<file path="src/rtl/rw_reg_bank.sv">
// Mode-gated read/write register bank with a stored CRC per register and
// lockable entries; read responses and error pulses are registered (latency 1).
module rw_reg_bank #(
    parameter int unsigned               DW           = 8,
    parameter int unsigned               AW           = 8,
    parameter int unsigned               CRC_W        = 8,
    parameter int unsigned               NUM_REG      = 4,
    parameter int unsigned               BASE_ADDR    = 0,
    parameter logic [NUM_REG*DW-1:0]     DEFAULT_VAL  = '0,
    parameter logic [NUM_REG-1:0]        TEST_WR_MASK = '1,
    parameter logic [NUM_REG-1:0]        TEST_RD_MASK = '1,
    parameter logic [NUM_REG-1:0]        CFG_WR_MASK  = '1,
    parameter logic [NUM_REG-1:0]        CFG_RD_MASK  = '1,
    parameter logic [NUM_REG-1:0]        LOCK_MASK    = '0
) (
    input  logic                  i_clk,
    input  logic                  i_rst_n,
    input  logic                  i_wen,
    input  logic                  i_ren,
    input  logic                  i_test_mode_status,
    input  logic                  i_cfg_mode_status,
    input  logic                  i_lock,
    input  logic [AW-1:0]         i_addr,
    input  logic [DW-1:0]         i_wdata,
    input  logic [CRC_W-1:0]      i_crc_data,
    output logic [DW-1:0]         o_rdata,
    output logic [CRC_W-1:0]      o_rcrc,
    output logic                  o_rvalid,
    output logic                  o_err,
    output logic [NUM_REG*DW-1:0] o_reg_data
);

    localparam int unsigned IDX_W = (NUM_REG > 1) ? $clog2(NUM_REG) : 1;

    // One extra bit so BASE_ADDR+NUM_REG never wraps inside the address space.
    localparam logic [AW:0] BASE_X = (AW+1)'(BASE_ADDR);
    localparam logic [AW:0] END_X  = (AW+1)'(BASE_ADDR + NUM_REG);

    logic [DW-1:0]    regs [NUM_REG];
    logic [CRC_W-1:0] crcs [NUM_REG];

    logic [AW:0]      addr_x;
    logic [IDX_W-1:0] idx;
    logic             hit;
    logic             wr_ok;
    logic             rd_ok;

    always_comb begin
        addr_x = {1'b0, i_addr};
        hit    = (addr_x >= BASE_X) && (addr_x < END_X);
        idx    = IDX_W'(addr_x - BASE_X);
        wr_ok  = 1'b0;
        rd_ok  = 1'b0;
        if (hit) begin
            wr_ok = ((i_test_mode_status & TEST_WR_MASK[idx]) |
                     (i_cfg_mode_status  & CFG_WR_MASK[idx])) &
                    ~(i_lock & LOCK_MASK[idx]);
            rd_ok = (i_test_mode_status & TEST_RD_MASK[idx]) |
                    (i_cfg_mode_status  & CFG_RD_MASK[idx]);
        end
    end

    // Reads sample the pre-edge contents, so a same-cycle write is not visible.
    always_ff @(posedge i_clk or negedge i_rst_n) begin
        if (!i_rst_n) begin
            for (int k = 0; k < int'(NUM_REG); k++) begin
                regs[k] <= DEFAULT_VAL[k*DW +: DW];
                crcs[k] <= '0;
            end
            o_rdata  <= '0;
            o_rcrc   <= '0;
            o_rvalid <= 1'b0;
            o_err    <= 1'b0;
        end else begin
            o_rvalid <= i_ren;
            o_rdata  <= (i_ren && rd_ok) ? regs[idx] : '0;
            o_rcrc   <= (i_ren && rd_ok) ? crcs[idx] : '0;
            o_err    <= (i_wen && !wr_ok) || (i_ren && !rd_ok);
            if (i_wen && wr_ok) begin
                regs[idx] <= i_wdata;
                crcs[idx] <= i_crc_data;
            end
        end
    end

    for (genvar k = 0; k < int'(NUM_REG); k++) begin : g_pack
        assign o_reg_data[k*DW +: DW] = regs[k];
    end

endmodule

</file>
<file path="config.mk">
export PLATFORM = ihp-sg13g2
export DESIGN_NAME = rw_reg_bank
export DESIGN_NICKNAME = d
export VERILOG_FILES = /design/src/rtl/rw_reg_bank.sv
export SDC_FILE = /design/constraint.sdc
export NUM_CORES = 1
export LEC_CHECK = 0
export BUFFER_PORTS_ARGS = -buffer_cell sg13g2_buf_2
export CORE_AREA = 18 18 123 126
export DETAILED_ROUTE_END_ITERATION = 10
export DIE_AREA = 0 0 141 144
export PLACE_DENSITY = 0.94
export SLEW_MARGIN = 0
export SYNTH_ARGS = -nofsm -noshare
export SYNTH_HDL_FRONTEND = slang
export SYNTH_SLANG_ARGS = --single-unit
export TNS_END_PERCENT = 50
</file>
<file path="constraint.sdc">
create_clock -name i_clk -period 2.85 [get_ports i_clk]
set_input_delay 0.285 -clock i_clk [delete_from_list [all_inputs] [get_ports i_clk]]
set_output_delay 0.285 -clock i_clk [all_outputs]
set_load 0.02 [all_outputs]
</file>
=== Yosys cells after proc, flatten, opt, wreduce, memory -nomap -nowiden ===
Index checks and enable logic that the tools add are counted.

* Flip-flop bits (word level): 82
* Bits in latches: 0
* Bits in writable memories: 0
* Bits in read-only memories: 0
* Bits of input ports: 31
* Output and inout bits: 50
* Word-level logic and storage cells: 49
* Memories: 0

* Add/sub/neg operators: 0
* $mul: 0
* Divide/modulo/power cells: 0
* $lt $le $gt $ge: 4
* Equal/unequal tests: 0
* Shifts and indexed selects: 0
* Multiplexer cells: 18
* Bitwise logic cells: 7
* Reduce and logical (&&, ||, !) cells: 8

{| class="wikitable"
|+ Operator list
! operator !! number
|-
| $bwmux 32 || 2
|-
| $mux 8 || 7
|-
| $bmux 8 s2 || 2
|-
| $demux 8 s2 || 1
|-
| $lt 8x3->1 const B || 1
|-
| $logic_and 1x1->1 || 5
|-
| $and 1x1->1 || 4
|-
| $bmux 1 s2 || 2
|-
| $mux 1 || 4
|-
| $ge 3x3->1 const B || 1
|-
| $lt 2x3->1 const B || 1
|-
| $lt 3x1->1 const B || 1
|-
| $not 2->3 || 1
|-
| $logic_not 1->1 || 2
|-
| $logic_or 1x1->1 || 1
|-
| $not 1->1 || 1
|-
| $or 1x1->1 || 1
|}

=== Longest topological paths before layout ===
Gate-level depths: netlist (run 1).

* Depth after elaboration: 9
* Depth in mapped cells: 5

=== Worst setup path before layout (run 1) ===
OpenSTA, ideal clock, no wires.

* Kind: input-to-reg
* Start point: input port i_addr[2]
* End point: register regs (netlist bit o_reg_data[25])
* Library setup time: 122 ps
* Arrival time: 1326 ps
* Required time: 2728 ps
* Path slack: 1402 ps
* Cell stages on the path: 5
* Buffers on the path: 1
* Cell sequence: nor4_2 -> nand4_1 -> nor3_2 -> buf_8 -> mux2_1

* Cells in the longest elaborated chain, start to end: 3

{| class="wikitable"
|+ Ends and longest elaborated chain
! what !! line !! source
|-
| start: declaration || 23 || <nowiki>input logic [AW-1:0] i_addr,</nowiki>
|-
| $lt 8x3->1 || 50 || <nowiki>hit = (addr_x >= BASE_X) && (addr_x < END_X);</nowiki>
|-
| $mux 1 || 54 || <nowiki>if (hit) begin</nowiki>
|-
| $logic_and 1x1->1 || 79 || <nowiki>if (i_wen && wr_ok) begin</nowiki>
|-
| end signal: indexed assignment || 67 || <nowiki>regs[k] <= DEFAULT_VAL[k*DW +: DW];</nowiki>
|-
| end signal: indexed assignment || 80 || <nowiki>regs[idx] <= i_wdata;</nowiki>
|-
| end: declaration || 39 || <nowiki>logic [DW-1:0] regs [NUM_REG];</nowiki>
|}

No other way between the ends.
A chain may end at the register's enable or synchronous reset.

=== Worst setup path in the final report (run 1) ===
* Start point: input port i_addr[2]
* End point: register crcs[23] in the netlist's numbering

* Cells in the longest elaborated chain, start to end: 3

{| class="wikitable"
|+ Ends and longest elaborated chain
! what !! line !! source
|-
| $lt 8x3->1 || 50 ||
|-
| $mux 1 || 54 ||
|-
| $logic_and 1x1->1 || 79 ||
|-
| end signal: indexed assignment || 81 || <nowiki>crcs[idx] <= i_crc_data;</nowiki>
|-
| end: declaration || 40 || <nowiki>logic [CRC_W-1:0] crcs [NUM_REG];</nowiki>
|}

No other way between the ends.

==> impl_metrics.json, run 1 <==
{
  "status": "finished with violations",
  "violations": "max-fanout violations",
  "ys_seq_area_share_pct": 64.08,
  "viasPerCell": 6.280,
  "yosys_register_bits": 82,
  "drive_gt1_share_pct": 37.99,
  "die_area_mm2": 0.02030,
  "synthTopCellsByCount": "dfrbpq_1 (82), mux2_1 (40), mux2_2 (24)",
  "drc": 0,
  "initial_utilization_pct": 56.60,
  "start_kind": "input pin",
  "path_clk_slew_ns": 0.04,
  "fin_skew_ns": 0.002060,
  "wire_per_inst_um": 33.27,
  "period_share_pct": 56.28,
  "grt.overflow.total": 0,
  "power.density_mw_per_mm2": 330.2,
  "core_mm2": 0.01108,
  "switchingPower_mw": 0.3696,
  "numPortBuffers": 79,
  "via_count": 2066,
  "arrival_ns": 1.82,
  "grt_pass1_vias": 2268,
  "yosysTopAreaCellShare_pct": 64.08,
  "swShare_pct": 14.89,
  "setup.worst_path.end_class": "flop",
  "syn-num-nets": 232,
  "synth_most_common_cell": "dfrbpq_1",
  "wl_um": 10950,
  "critPathMaxStageDelay_ns": 0.46,
  "clk_path_buf_depth": 2,
  "synth_ff_type": "dfrbpq_1",
  "netlist_area_mm2": 0.006269,
  "syn_avg_cell_area_um2": 31.19,
  "wl_metal2_um": 6385,
  "wl_metal3_um": 4386,
  "dieHeight_um": 144,
  "wl_metal4_um": 173,
  "cts.repair.resized": 0,
  "n_fill_cell": 453,
  "drt_iter0_markers": 112,
  "min_path_type": "in -> reg",
  "crit_type": "in -> reg",
  "post-cts-setup-buffer-count": 0,
  "fin_nets": 348,
  "ys_types": 16,
  "ctsHtreeMaxLevel": 4,
  "num_io_pins": 81,
  "maxCapViolCount": 0,
  "seq_power_share_pct": 65.1,
  "cts_hold_buf": 0,
  "crit_chain": "buf_2 > nor4_2 > nand4_1 > nor3_2 > buf_1 > mux2_2",
  "synth_area_leaders": "dfrbpq_1 (64%), mux2_1 (12%), mux4_1 (9.7%)",
  "setup_viol": 0,
  "slew_headroom_pct": 81.90,
  "grt_antenna_before_repair": 0,
  "cp_top_family": "simple AND/OR/NAND/NOR gates",
  "drv_fanout": 1,
  "tritoncts": "done",
  "synth_warnings": 1,
  "track_usage_pct": 7.823,
  "period_needed_ns": 1.604,
  "cp_num_buf_inv": 2,
  "ant_nets": 0,
  "p_comb_share_pct": 5.3,
  "setup_tns_ns": 0,
  "synthToLayoutAreaGrowth_pct": 19.91,
  "power.clock.fraction_pct": 29.6,
  "fmax_ghz": 0.6234,
  "p_leak_nw": 281.2,
  "antennaDiodeCount": 0,
  "clock_latency_ns": 0.34,
  "numCtsBuffers": 17,
  "slew_viol_final": 0,
  "clock_sinks": 82,
  "crit_slowest_cell": "nor3_2",
  "rsz0062_at_grt": "false",
  "max_slew.worst_pin.slew_ns": 0.4538,
  "fp-row-count": 28,
  "p_int_mw": 2.113,
  "globalplace.congestion": 0.5141,
  "root_buffer": "buf_4",
  "ir_drop_uv": 3552,
  "tap_cells": 0,
  "dp_hpwl_um": 8369,
  "hold_viol": 0,
  "drtPass1Iterations": 4,
  "yosysTopAreaCell": "dfrbpq_1",
  "path_max_fanout": 8,
  "synthCells": 201,
  "finalCoreUtilization_pct": 67.87,
  "grt_pass1_wl_um": 17090,
  "required_ns": 3.07,
  "dieWidth_um": 141,
  "grt_start_max_net_pins": 17
}
-- power groups by stage --
stage | logic (mW) | registers [mW] | clock network, mW
3_5_place_dp | 0.131 | 1.63 | 0
6_report | 0.131 | 1.62 | 0.735
5_1_grt | 0.139 | 1.62 | 0.796
4_1_cts | 0.131 | 1.62 | 0.744
3_3_place_gp | 0.127 | 1.63 | 0
2_1_floorplan | 0.0621 | 1.64 | 0
-- per-stage QoR --
| step | power [mW] | setup WS [ns] | cell area, um2 | hold WS, ns | cells |
|---|---|---|---|---|---|
| after floorplan | 1.701 | 1.402 | 6269 | 0.2985 | 201 |
| after global placement | 1.758 | 1.053 | 7049 | 0.3079 | 298 |
| after detailed placement | 1.764 | 0.9337 | 7049 | 0.3110 | 298 |
| after CTS | 2.491 | 1.282 | 7517 | 0.03508 | 329 |
| after global routing | 2.553 | 1.192 | 7517 | 0.01028 | 329 |
| final | 2.482 | 1.246 | 7517 | 0.04359 | 329 |
-- metal layers --
layer / global-route usage (%) / vias to the layer above / part of all wire [%]
Metal1: - / 1065 / -
Metal3: 11.09 / 27 / 40
Metal5: 0 / - / 0
Metal2: 21.02 / 974 / 58
Metal4: 0.2674 / 0 / 1.6
-- state kept, by name, indices dropped and copies added, names as in the netlist --
signal and flops:
o_rvalid 1, o_rcrc 8, crcs 32, o_rdata 8, o_reg_data 32, o_err 1
-- layout by cell type (no fill, tap or decap), types with 3 or more instances in the layout --
cell type and n:
buf_1 27, buf_2 79, buf_8 16, dfrbpq_1 82, inv_1 16, mux2_1 40
mux2_2 24, mux4_1 16, nor2_1 3, nor2b_1 16, nor3_2 4
-- worst reg2reg max path, stage by stage, from the launching register on --
cell and delay, ns:
dfrbpq_1 0.20, mux4_1 0.19, nor2b_1 0.13
-- worst paths after layout --
check,startpoint,cells after the start,slack (ns),endpoint
setup / recovery,i_addr[2],6,1.25,crcs[23]$_DFFE_PN0P_
hold / removal,i_ren,1,0.04,o_rvalid$_DFF_PN0_
setup reg to reg,o_reg_data[14]$_DFFE_PN0P_,2,2.18,o_rdata[6]$_DFF_PN0_
hold reg to reg,crcs[20]$_DFFE_PN0P_,1,0.32,crcs[20]$_DFFE_PN0P_
max in group asynchronous,i_rst_n,4,1.90,o_reg_data[8]$_DFFE_PN0P_
min in group asynchronous,i_rst_n,1,0.16,o_rcrc[6]$_DFF_PN0_
-- cell families after synthesis --
| kind of cell | synth area share (%) |
|---|---|
| flip-flops | 64.08 |
| multiplexers | 28.94 |
| AND/OR/NAND/NOR | 4.689 |
| buffers and inverters | 2.287 |
-- cell type report --
type	instances	area [um2]	area share (%)
inverters	2	10.89	0.1448
clock inverters	14	76.20	1.014
clock buffers	17	391.9	5.214
repair buffers	106	912.6	12.14
flip-flops and latches	82	4017	53.44
multi-input cells	108	2108	28.05
(Power assumes the default switching activity.)
==> run 2, diff against run 1 <==
--- a/config.mk
+++ b/config.mk
@@ -5,11 +5,12 @@
 export SDC_FILE = /design/constraint.sdc
 export NUM_CORES = 1
 export LEC_CHECK = 0
+export ABC_AREA = 1
 export BUFFER_PORTS_ARGS = -buffer_cell sg13g2_buf_2
-export CORE_AREA = 18 18 123 126
+export CORE_AREA = 18 18 139 142
 export DETAILED_ROUTE_END_ITERATION = 10
-export DIE_AREA = 0 0 141 144
-export PLACE_DENSITY = 0.94
+export DIE_AREA = 0 0 157 160
+export PLACE_DENSITY = 0.85
 export SLEW_MARGIN = 0
 export SYNTH_ARGS = -nofsm -noshare
 export SYNTH_HDL_FRONTEND = slang
==> constraint.sdc (replaced) <==
create_clock -name i_clk -period 1.43 [get_ports i_clk]
set_input_delay 0.143 -clock i_clk [delete_from_list [all_inputs] [get_ports i_clk]]
set_output_delay 0.143 -clock i_clk [all_outputs]
set_load 0.02 [all_outputs]
==> run 2 against run 1 <==
The run still ends with max-fanout violations unresolved. Setup slack got worse by 0.71 ns. Combinational power increased by 110%. Core utilization decreased by 11 points. Synthesized cell count increased by 90%. Sequential share of layout area decreased by 5.2 points. Largest power group unchanged. Total power increased by 100%. Global-route usage increased by 0.29 points. Final cell count increased by 62%. Clock power increased by 100%. Count of clock-buffer cells in the layout unchanged. Sequential power increased by 99%.
==> impl_metrics.json, run 2 <==
{
  "status": "finished with violations",
  "violations": "max-fanout violations",
  "path_clk_slew_ns": 0.04,
  "grt.overflow.total": 0,
  "numPortBuffers": 79,
  "ant_nets": 0,
  "power.density_mw_per_mm2": 598.6,
  "synth_ff_type": "dfrbpq_1",
  "synthCells": 381,
  "p_leak_nw": 440.0,
  "antennaDiodeCount": 0,
  "setup.worst_path.end_class": "flop",
  "reg2reg_depth": 2,
  "synth_warnings": 1,
  "required_ns": 1.65,
  "fin_nets": 552,
  "path_max_fanout": 8,
  "grt_start_max_net_pins": 17,
  "start_kind": "input pin",
  "grt_pass1_wl_um": 22970,
  "layout_common_cells": "nand2_1 (90), buf_2 (86), dfrbpq_1 (82), buf_1 (65), nand4_1 (64)",
  "period_needed_ns": 0.8927,
  "grt_antenna_before_repair": 0,
  "whs_path_depth": 3,
  "arrival_ns": 1.11,
  "clock_sinks": 82,
  "fp-row-count": 32,
  "fmax_ghz": 1.120,
  "yosys_register_bits": 82,
  "slew_headroom_pct": 90.12,
  "critPathMaxStageDelay_ns": 0.18,
  "yosysTopAreaCell": "dfrbpq_1",
  "min_from": "i_crc_data[4]",
  "use_metal2_pct": 22.34,
  "grt_use_metal4_pct": 0.1952,
  "fin_skew_ns": 0.002983,
  "post-place-ws_ns": 0.1980,
  "drc": 0,
  "via_count": 3456,
  "synth_most_common_cell": "nand2_1",
  "initial_utilization_pct": 49.04,
  "ctsHtreeMaxLevel": 4,
  "dieHeight_um": 160,
  "netlist_area_mm2": 0.007147,
  "root_buffer": "buf_4",
  "gr-usage-metal3_pct": 11.05,
  "finalWorstSetupSlack_ns": 0.5373,
  "num_io_pins": 81,
  "synthTopCellsByCount": "nand2_1 (90), dfrbpq_1 (82), nand4_1 (64)",
  "period_share_pct": 62.43,
  "seqCellArea_mm2": 0.004017,
  "cp-startpoint": "i_addr[7]",
  "yosysTopAreaCellShare_pct": 56.22,
  "ir_drop_uv": 11130,
  "clock_latency_ns": 0.34,
  "track_usage_pct": 8.112,
  "numCtsBuffers": 17,
  "globalplace.congestion": 0.4710,
  "n_fill_cell": 759,
  "syn-num-nets": 412,
  "rsz0062_at_grt": "false",
  "cts.repair.resized": 0,
  "setup_tns_ns": 0,
  "post-cts-setup-buffer-count": 0,
  "slew_viol_final": 0,
  "viasPerCell": 6.484,
  "drtPass1Iterations": 5,
  "r2r_setup_slack_ns": 0.87,
  "core_mm2": 0.01457,
  "clk_path_buf_depth": 2,
  "wire_per_inst_um": 27.72,
  "max_slew.worst_pin.slew_ns": 0.2477,
  "grt_pass1_vias": 3341,
  "synth_area_leaders": "dfrbpq_1 (56%), nand4_1 (9.8%), nand2_1 (9.1%)",
  "synthToLayoutAreaGrowth_pct": 16.40,
  "ys_types": 16,
  "ys_seq_area_share_pct": 56.22,
  "maxCapViolCount": 0,
  "crit_chain": "buf_2 > nor2_2 > nand2_2 > nor2_2 > buf_1 > buf_2 > buf_1 > nand4_1 > nand2_1",
  "hold_viol": 0,
  "min_path_type": "in -> reg",
  "drv_fanout": 1,
  "r2r-end": "o_rcrc[1]$_DFF_PN0_",
  "cts_hold_buf": 5,
  "busiest_layer": "Metal2",
  "crit_type": "in -> reg",
  "whs_endpoint": "crcs[4]$_DFFE_PN0P_",
  "syn_avg_cell_area_um2": 18.76,
  "setup_viol": 0,
  "wl_um": 14780,
  "p_total_mw": 4.979,
  "tap_cells": 0,
  "drt_iter0_markers": 298,
  "drive_gt1_share_pct": 28.33,
  "dieWidth_um": 157,
  "rr_startpoint": "crcs[1]$_DFFE_PN0P_",
  "multiInputGateArea_mm2": 0.002435,
  "die_area_mm2": 0.02512,
  "dp_hpwl_um": 11380,
  "tritoncts": "done",
  "crit_slowest_cell": "buf_1",
  "final_common_cell": "nand2_1"
}
## run 2: worst max-delay path by stage
stage                                            end  slack (ns)  depth (start not counted)
after global routing      o_reg_data[17]$_DFFE_PN0P_        0.44                          9
after global placement    o_reg_data[22]$_DFFE_PN0P_        0.26                          9
final                     o_reg_data[17]$_DFFE_PN0P_        0.54                          9
after detailed placement   o_reg_data[9]$_DFFE_PN0P_        0.20                          9
after floorplan           o_reg_data[16]$_DFFE_PN0P_        0.56                          8
after CTS                  o_reg_data[9]$_DFFE_PN0P_        0.54                          9
## run 2: final cells by class
type / instances / share of cell area (%)
multi-input cells: 258 / 29.27
inverters: 3 / 0.1963
repair buffers: 159 / 16.62
clock inverters: 14 / 0.9160
clock buffers: 17 / 4.711
flip-flops and latches: 82 / 48.29
## run 2: power breakdown
| group | internal (mW) | switching (mW) |
|---|---|---|
| Sequential | 3.19 | 0.0344 |
| Combinational | 0.103 | 0.174 |
| Clock | 0.872 | 0.603 |
| Total | 4.17 | 0.812 |
## run 2: layer usage
layer   wire length [um]  share of wire, %  vias up
Metal1                 -                 -     1703
Metal2              8042                54     1596
Metal3              5871                40      157
Metal4               863               5.8        0
Metal5                 0                 0        -
## run 2: critical path, delay by kind of cell
| kind | cells | cell delay, ns |
|---|---|---|
| buffers and inverters | 4 | 0.51 |
| AND/OR/NAND/NOR | 5 | 0.45 |
## run 2: cells by family after synthesis
group | after synthesis | synth area share (%)
simple gates | 210 | 27.17
flops | 82 | 56.22
compound gates | 48 | 6.890
buf+inv | 41 | 9.725
## run 2: through the flow
step	std cells	utilization [%]	cell area (um2)	hold slack, ns
6_report	533	57.08	8319	0.01872
5_1_grt	533	57.08	8319	0.0002243
4_1_cts	530	56.75	8270	0.002688
3_5_place_dp	494	52.98	7720	0.2551
3_3_place_gp	493	52.93	7713	0.2546
2_1_floorplan	381	-	7147	0.1752
==> run 3, diff against run 2 <==
==> constraint.sdc (replaced) <==
create_clock -name i_clk -period 0.8 [get_ports i_clk]
set_input_delay 0.08 -clock i_clk [delete_from_list [all_inputs] [get_ports i_clk]]
set_output_delay 0.08 -clock i_clk [all_outputs]
set_load 0.02 [all_outputs]
==> run 3 against run 2 <==
The flow still finishes with violations (max-fanout violations). Count of clock-buffer cells in the layout unchanged. Sequential share of layout area decreased by 5.2 points. Critical path depth decreased by 8. Largest cell class unchanged.
==> impl_metrics.json, run 3 (synthesized netlist as in run 2, its figures left out) <==
{
  "p_comb_share_pct": 7.6,
  "crit_slowest_cell": "dfrbpq_1",
  "p_total_mw": 9.176,
  "cp_top_family": "flip-flops",
  "fin_nets": 586,
  "initial_utilization_pct": 49.04,
  "finalWorstSetupSlack_ns": 0.02830,
  "viasPerCell": 6.991,
  "maxCapViolCount": 0,
  "synthToLayoutAreaGrowth_pct": 30.90,
  "switchingPower_mw": 1.574,
  "clock_sinks": 82,
  "grt_pass1_wl_um": 26930,
  "min_path_type": "in -> reg",
  "path_max_fanout": 3,
  "path_clk_slew_ns": 0.03,
  "whs_path_depth": 4,
  "required_ns": 0.72,
  "period_share_pct": 96.46,
  "core_mm2": 0.01457,
  "fmax_ghz": 1.296,
  "power.density_mw_per_mm2": 980.8,
  "drtPass1Iterations": 4,
  "num_io_pins": 81,
  "clk_path_buf_depth": 2,
  "ctsHtreeMaxLevel": 4,
  "ant_nets": 0,
  "fin_skew_ns": 0.01095,
  "numCtsBuffers": 17,
  "reg2reg_depth": 2,
  "cp_num_buf_inv": 1,
  "slew_headroom_pct": 91.40,
  "slew_viol_final": 0,
  "max_slew.worst_pin.slew_ns": 0.2155,
  "grt_antenna_before_repair": 0,
  "tap_cells": 0,
  "antennaDiodeCount": 0,
  "n_fill_cell": 639,
  "status": "finished with violations",
  "drc": 0,
  "p_leak_nw": 415.4,
  "drt_iter0_markers": 334,
  "numPortBuffers": 79,
  "p_int_mw": 7.601,
  "swShare_pct": 17.15,
  "dieHeight_um": 160,
  "globalplace.congestion": 0.4792,
  "grt_start_max_net_pins": 17,
  "crit_type": "reg -> out",
  "post-place-ws_ns": -0.1852,
  "drive_gt1_share_pct": 38.45,
  "rsz0062_at_grt": "true",
  "ir_drop_uv": 9596,
  "tritoncts": "done",
  "grt_pass1_vias": 3730,
  "start_kind": "flop",
  "root_buffer": "buf_4",
  "wl_metal2_um": 9478,
  "violations": "max-fanout violations",
  "wl_um": 18260,
  "setup_tns_ns": 0,
  "dieWidth_um": 157,
  "critPathMaxStageDelay_ns": 0.22,
  "crit_cells": 1,
  "clock_latency_ns": 0.34,
  "fp-row-count": 32,
  "arrival_ns": 0.69,
  "final_common_cell": "buf_2",
  "hold_slack_ns": 0.02972,
  "period_needed_ns": 0.7717,
  "post-cts-setup-buffer-count": 0,
  "wl_metal3_um": 6830,
  "die_area_mm2": 0.02512,
  "wl_metal4_um": 1888,
  "wire_per_inst_um": 32.20,
  "seq_power_share_pct": 63.0,
  "dp_hpwl_um": 12310,
  "drv_fanout": 1,
  "layout_common_cells": "buf_2 (97), nand2_1 (89), dfrbpq_1 (74), nand4_1 (64), buf_8 (52)",
  "setup.worst_path.end_class": "output port",
  "power.clock.fraction_pct": 29.4,
  "setup_viol": 0,
  "track_usage_pct": 9.510,
  "grt.overflow.total": 0,
  "via_count": 3964,
  "crit_chain": "buf_2",
  "hold_viol": 0
}
[run 3: final cells by class]
cell class / instances / area [um2] / area share [%]
Sequential cell: 82 / 4032 / 43.10
Timing Repair Buffer: 193 / 2393 / 25.58
Clock inverter: 14 / 76.20 / 0.8146
Clock buffer: 17 / 391.9 / 4.189
Multi-Input combinational cell: 258 / 2439 / 26.07
Inverter: 3 / 23.59 / 0.2521
[run 3: worst reg2reg max path, delay by kind of cell (launching register included)]
kind | cells | stage delay [ns]
flip-flops | 1 | 0.20
AO/OA/AOI/OAI | 2 | 0.26
[run 3: power by group through the flow]
stage / Clock, mW / Sequential [mW] / Combinational [mW]
after floorplan: 0 / 5.85 / 0.199
after global placement: 0 / 5.82 / 0.573
after detailed placement: 0 / 5.82 / 0.595
after CTS: 2.69 / 5.76 / 0.655
after global routing: 2.88 / 5.78 / 0.741
final: 2.70 / 5.78 / 0.700
[run 3: repair_timing]
item	CTS	global route
hold buffers	18	0
hold endpoints to repair	68	0
endpoints found under the setup margin	0	11
gates resized for setup	0	16
[run 3: final timing paths]
kind,to,slack [ns],from
worst max-delay path,o_reg_data[21],0.03,o_reg_data[21]$_DFFE_PN0P_
worst min-delay path,o_err$_DFF_PN0_,0.03,i_wen
worst max register to register,o_rcrc[4]$_DFF_PN0_,0.20,crcs[28]$_DFFE_PN0P_
worst min register to register,crcs[20]$_DFFE_PN0P_,0.29,crcs[20]$_DFFE_PN0P_
max in group asynchronous,crcs[31]$_DFFE_PN0P_,0.07,i_rst_n
min in group asynchronous,o_reg_data[19]$_DFFE_PN0P_,0.35,i_rst_n
[run 3: per-layer routing]
layer   part of all wire (%)  vias up  GRT usage [%]
Metal4                    10        7         0.4614
Metal2                    52     1883          25.82
Metal3                    37      302          13.07
Metal5                  0.35        -              0
Metal1                     -     1772              -
[run 3: through the flow]
stage	util (%)	area, um2	std cells
5_1_grt	64.19	9355	567
3_5_place_dp	58.07	8462	518
2_1_floorplan	-	7158	381
6_report	64.19	9355	567
3_3_place_gp	58.07	8462	518
4_1_cts	63.30	9224	567
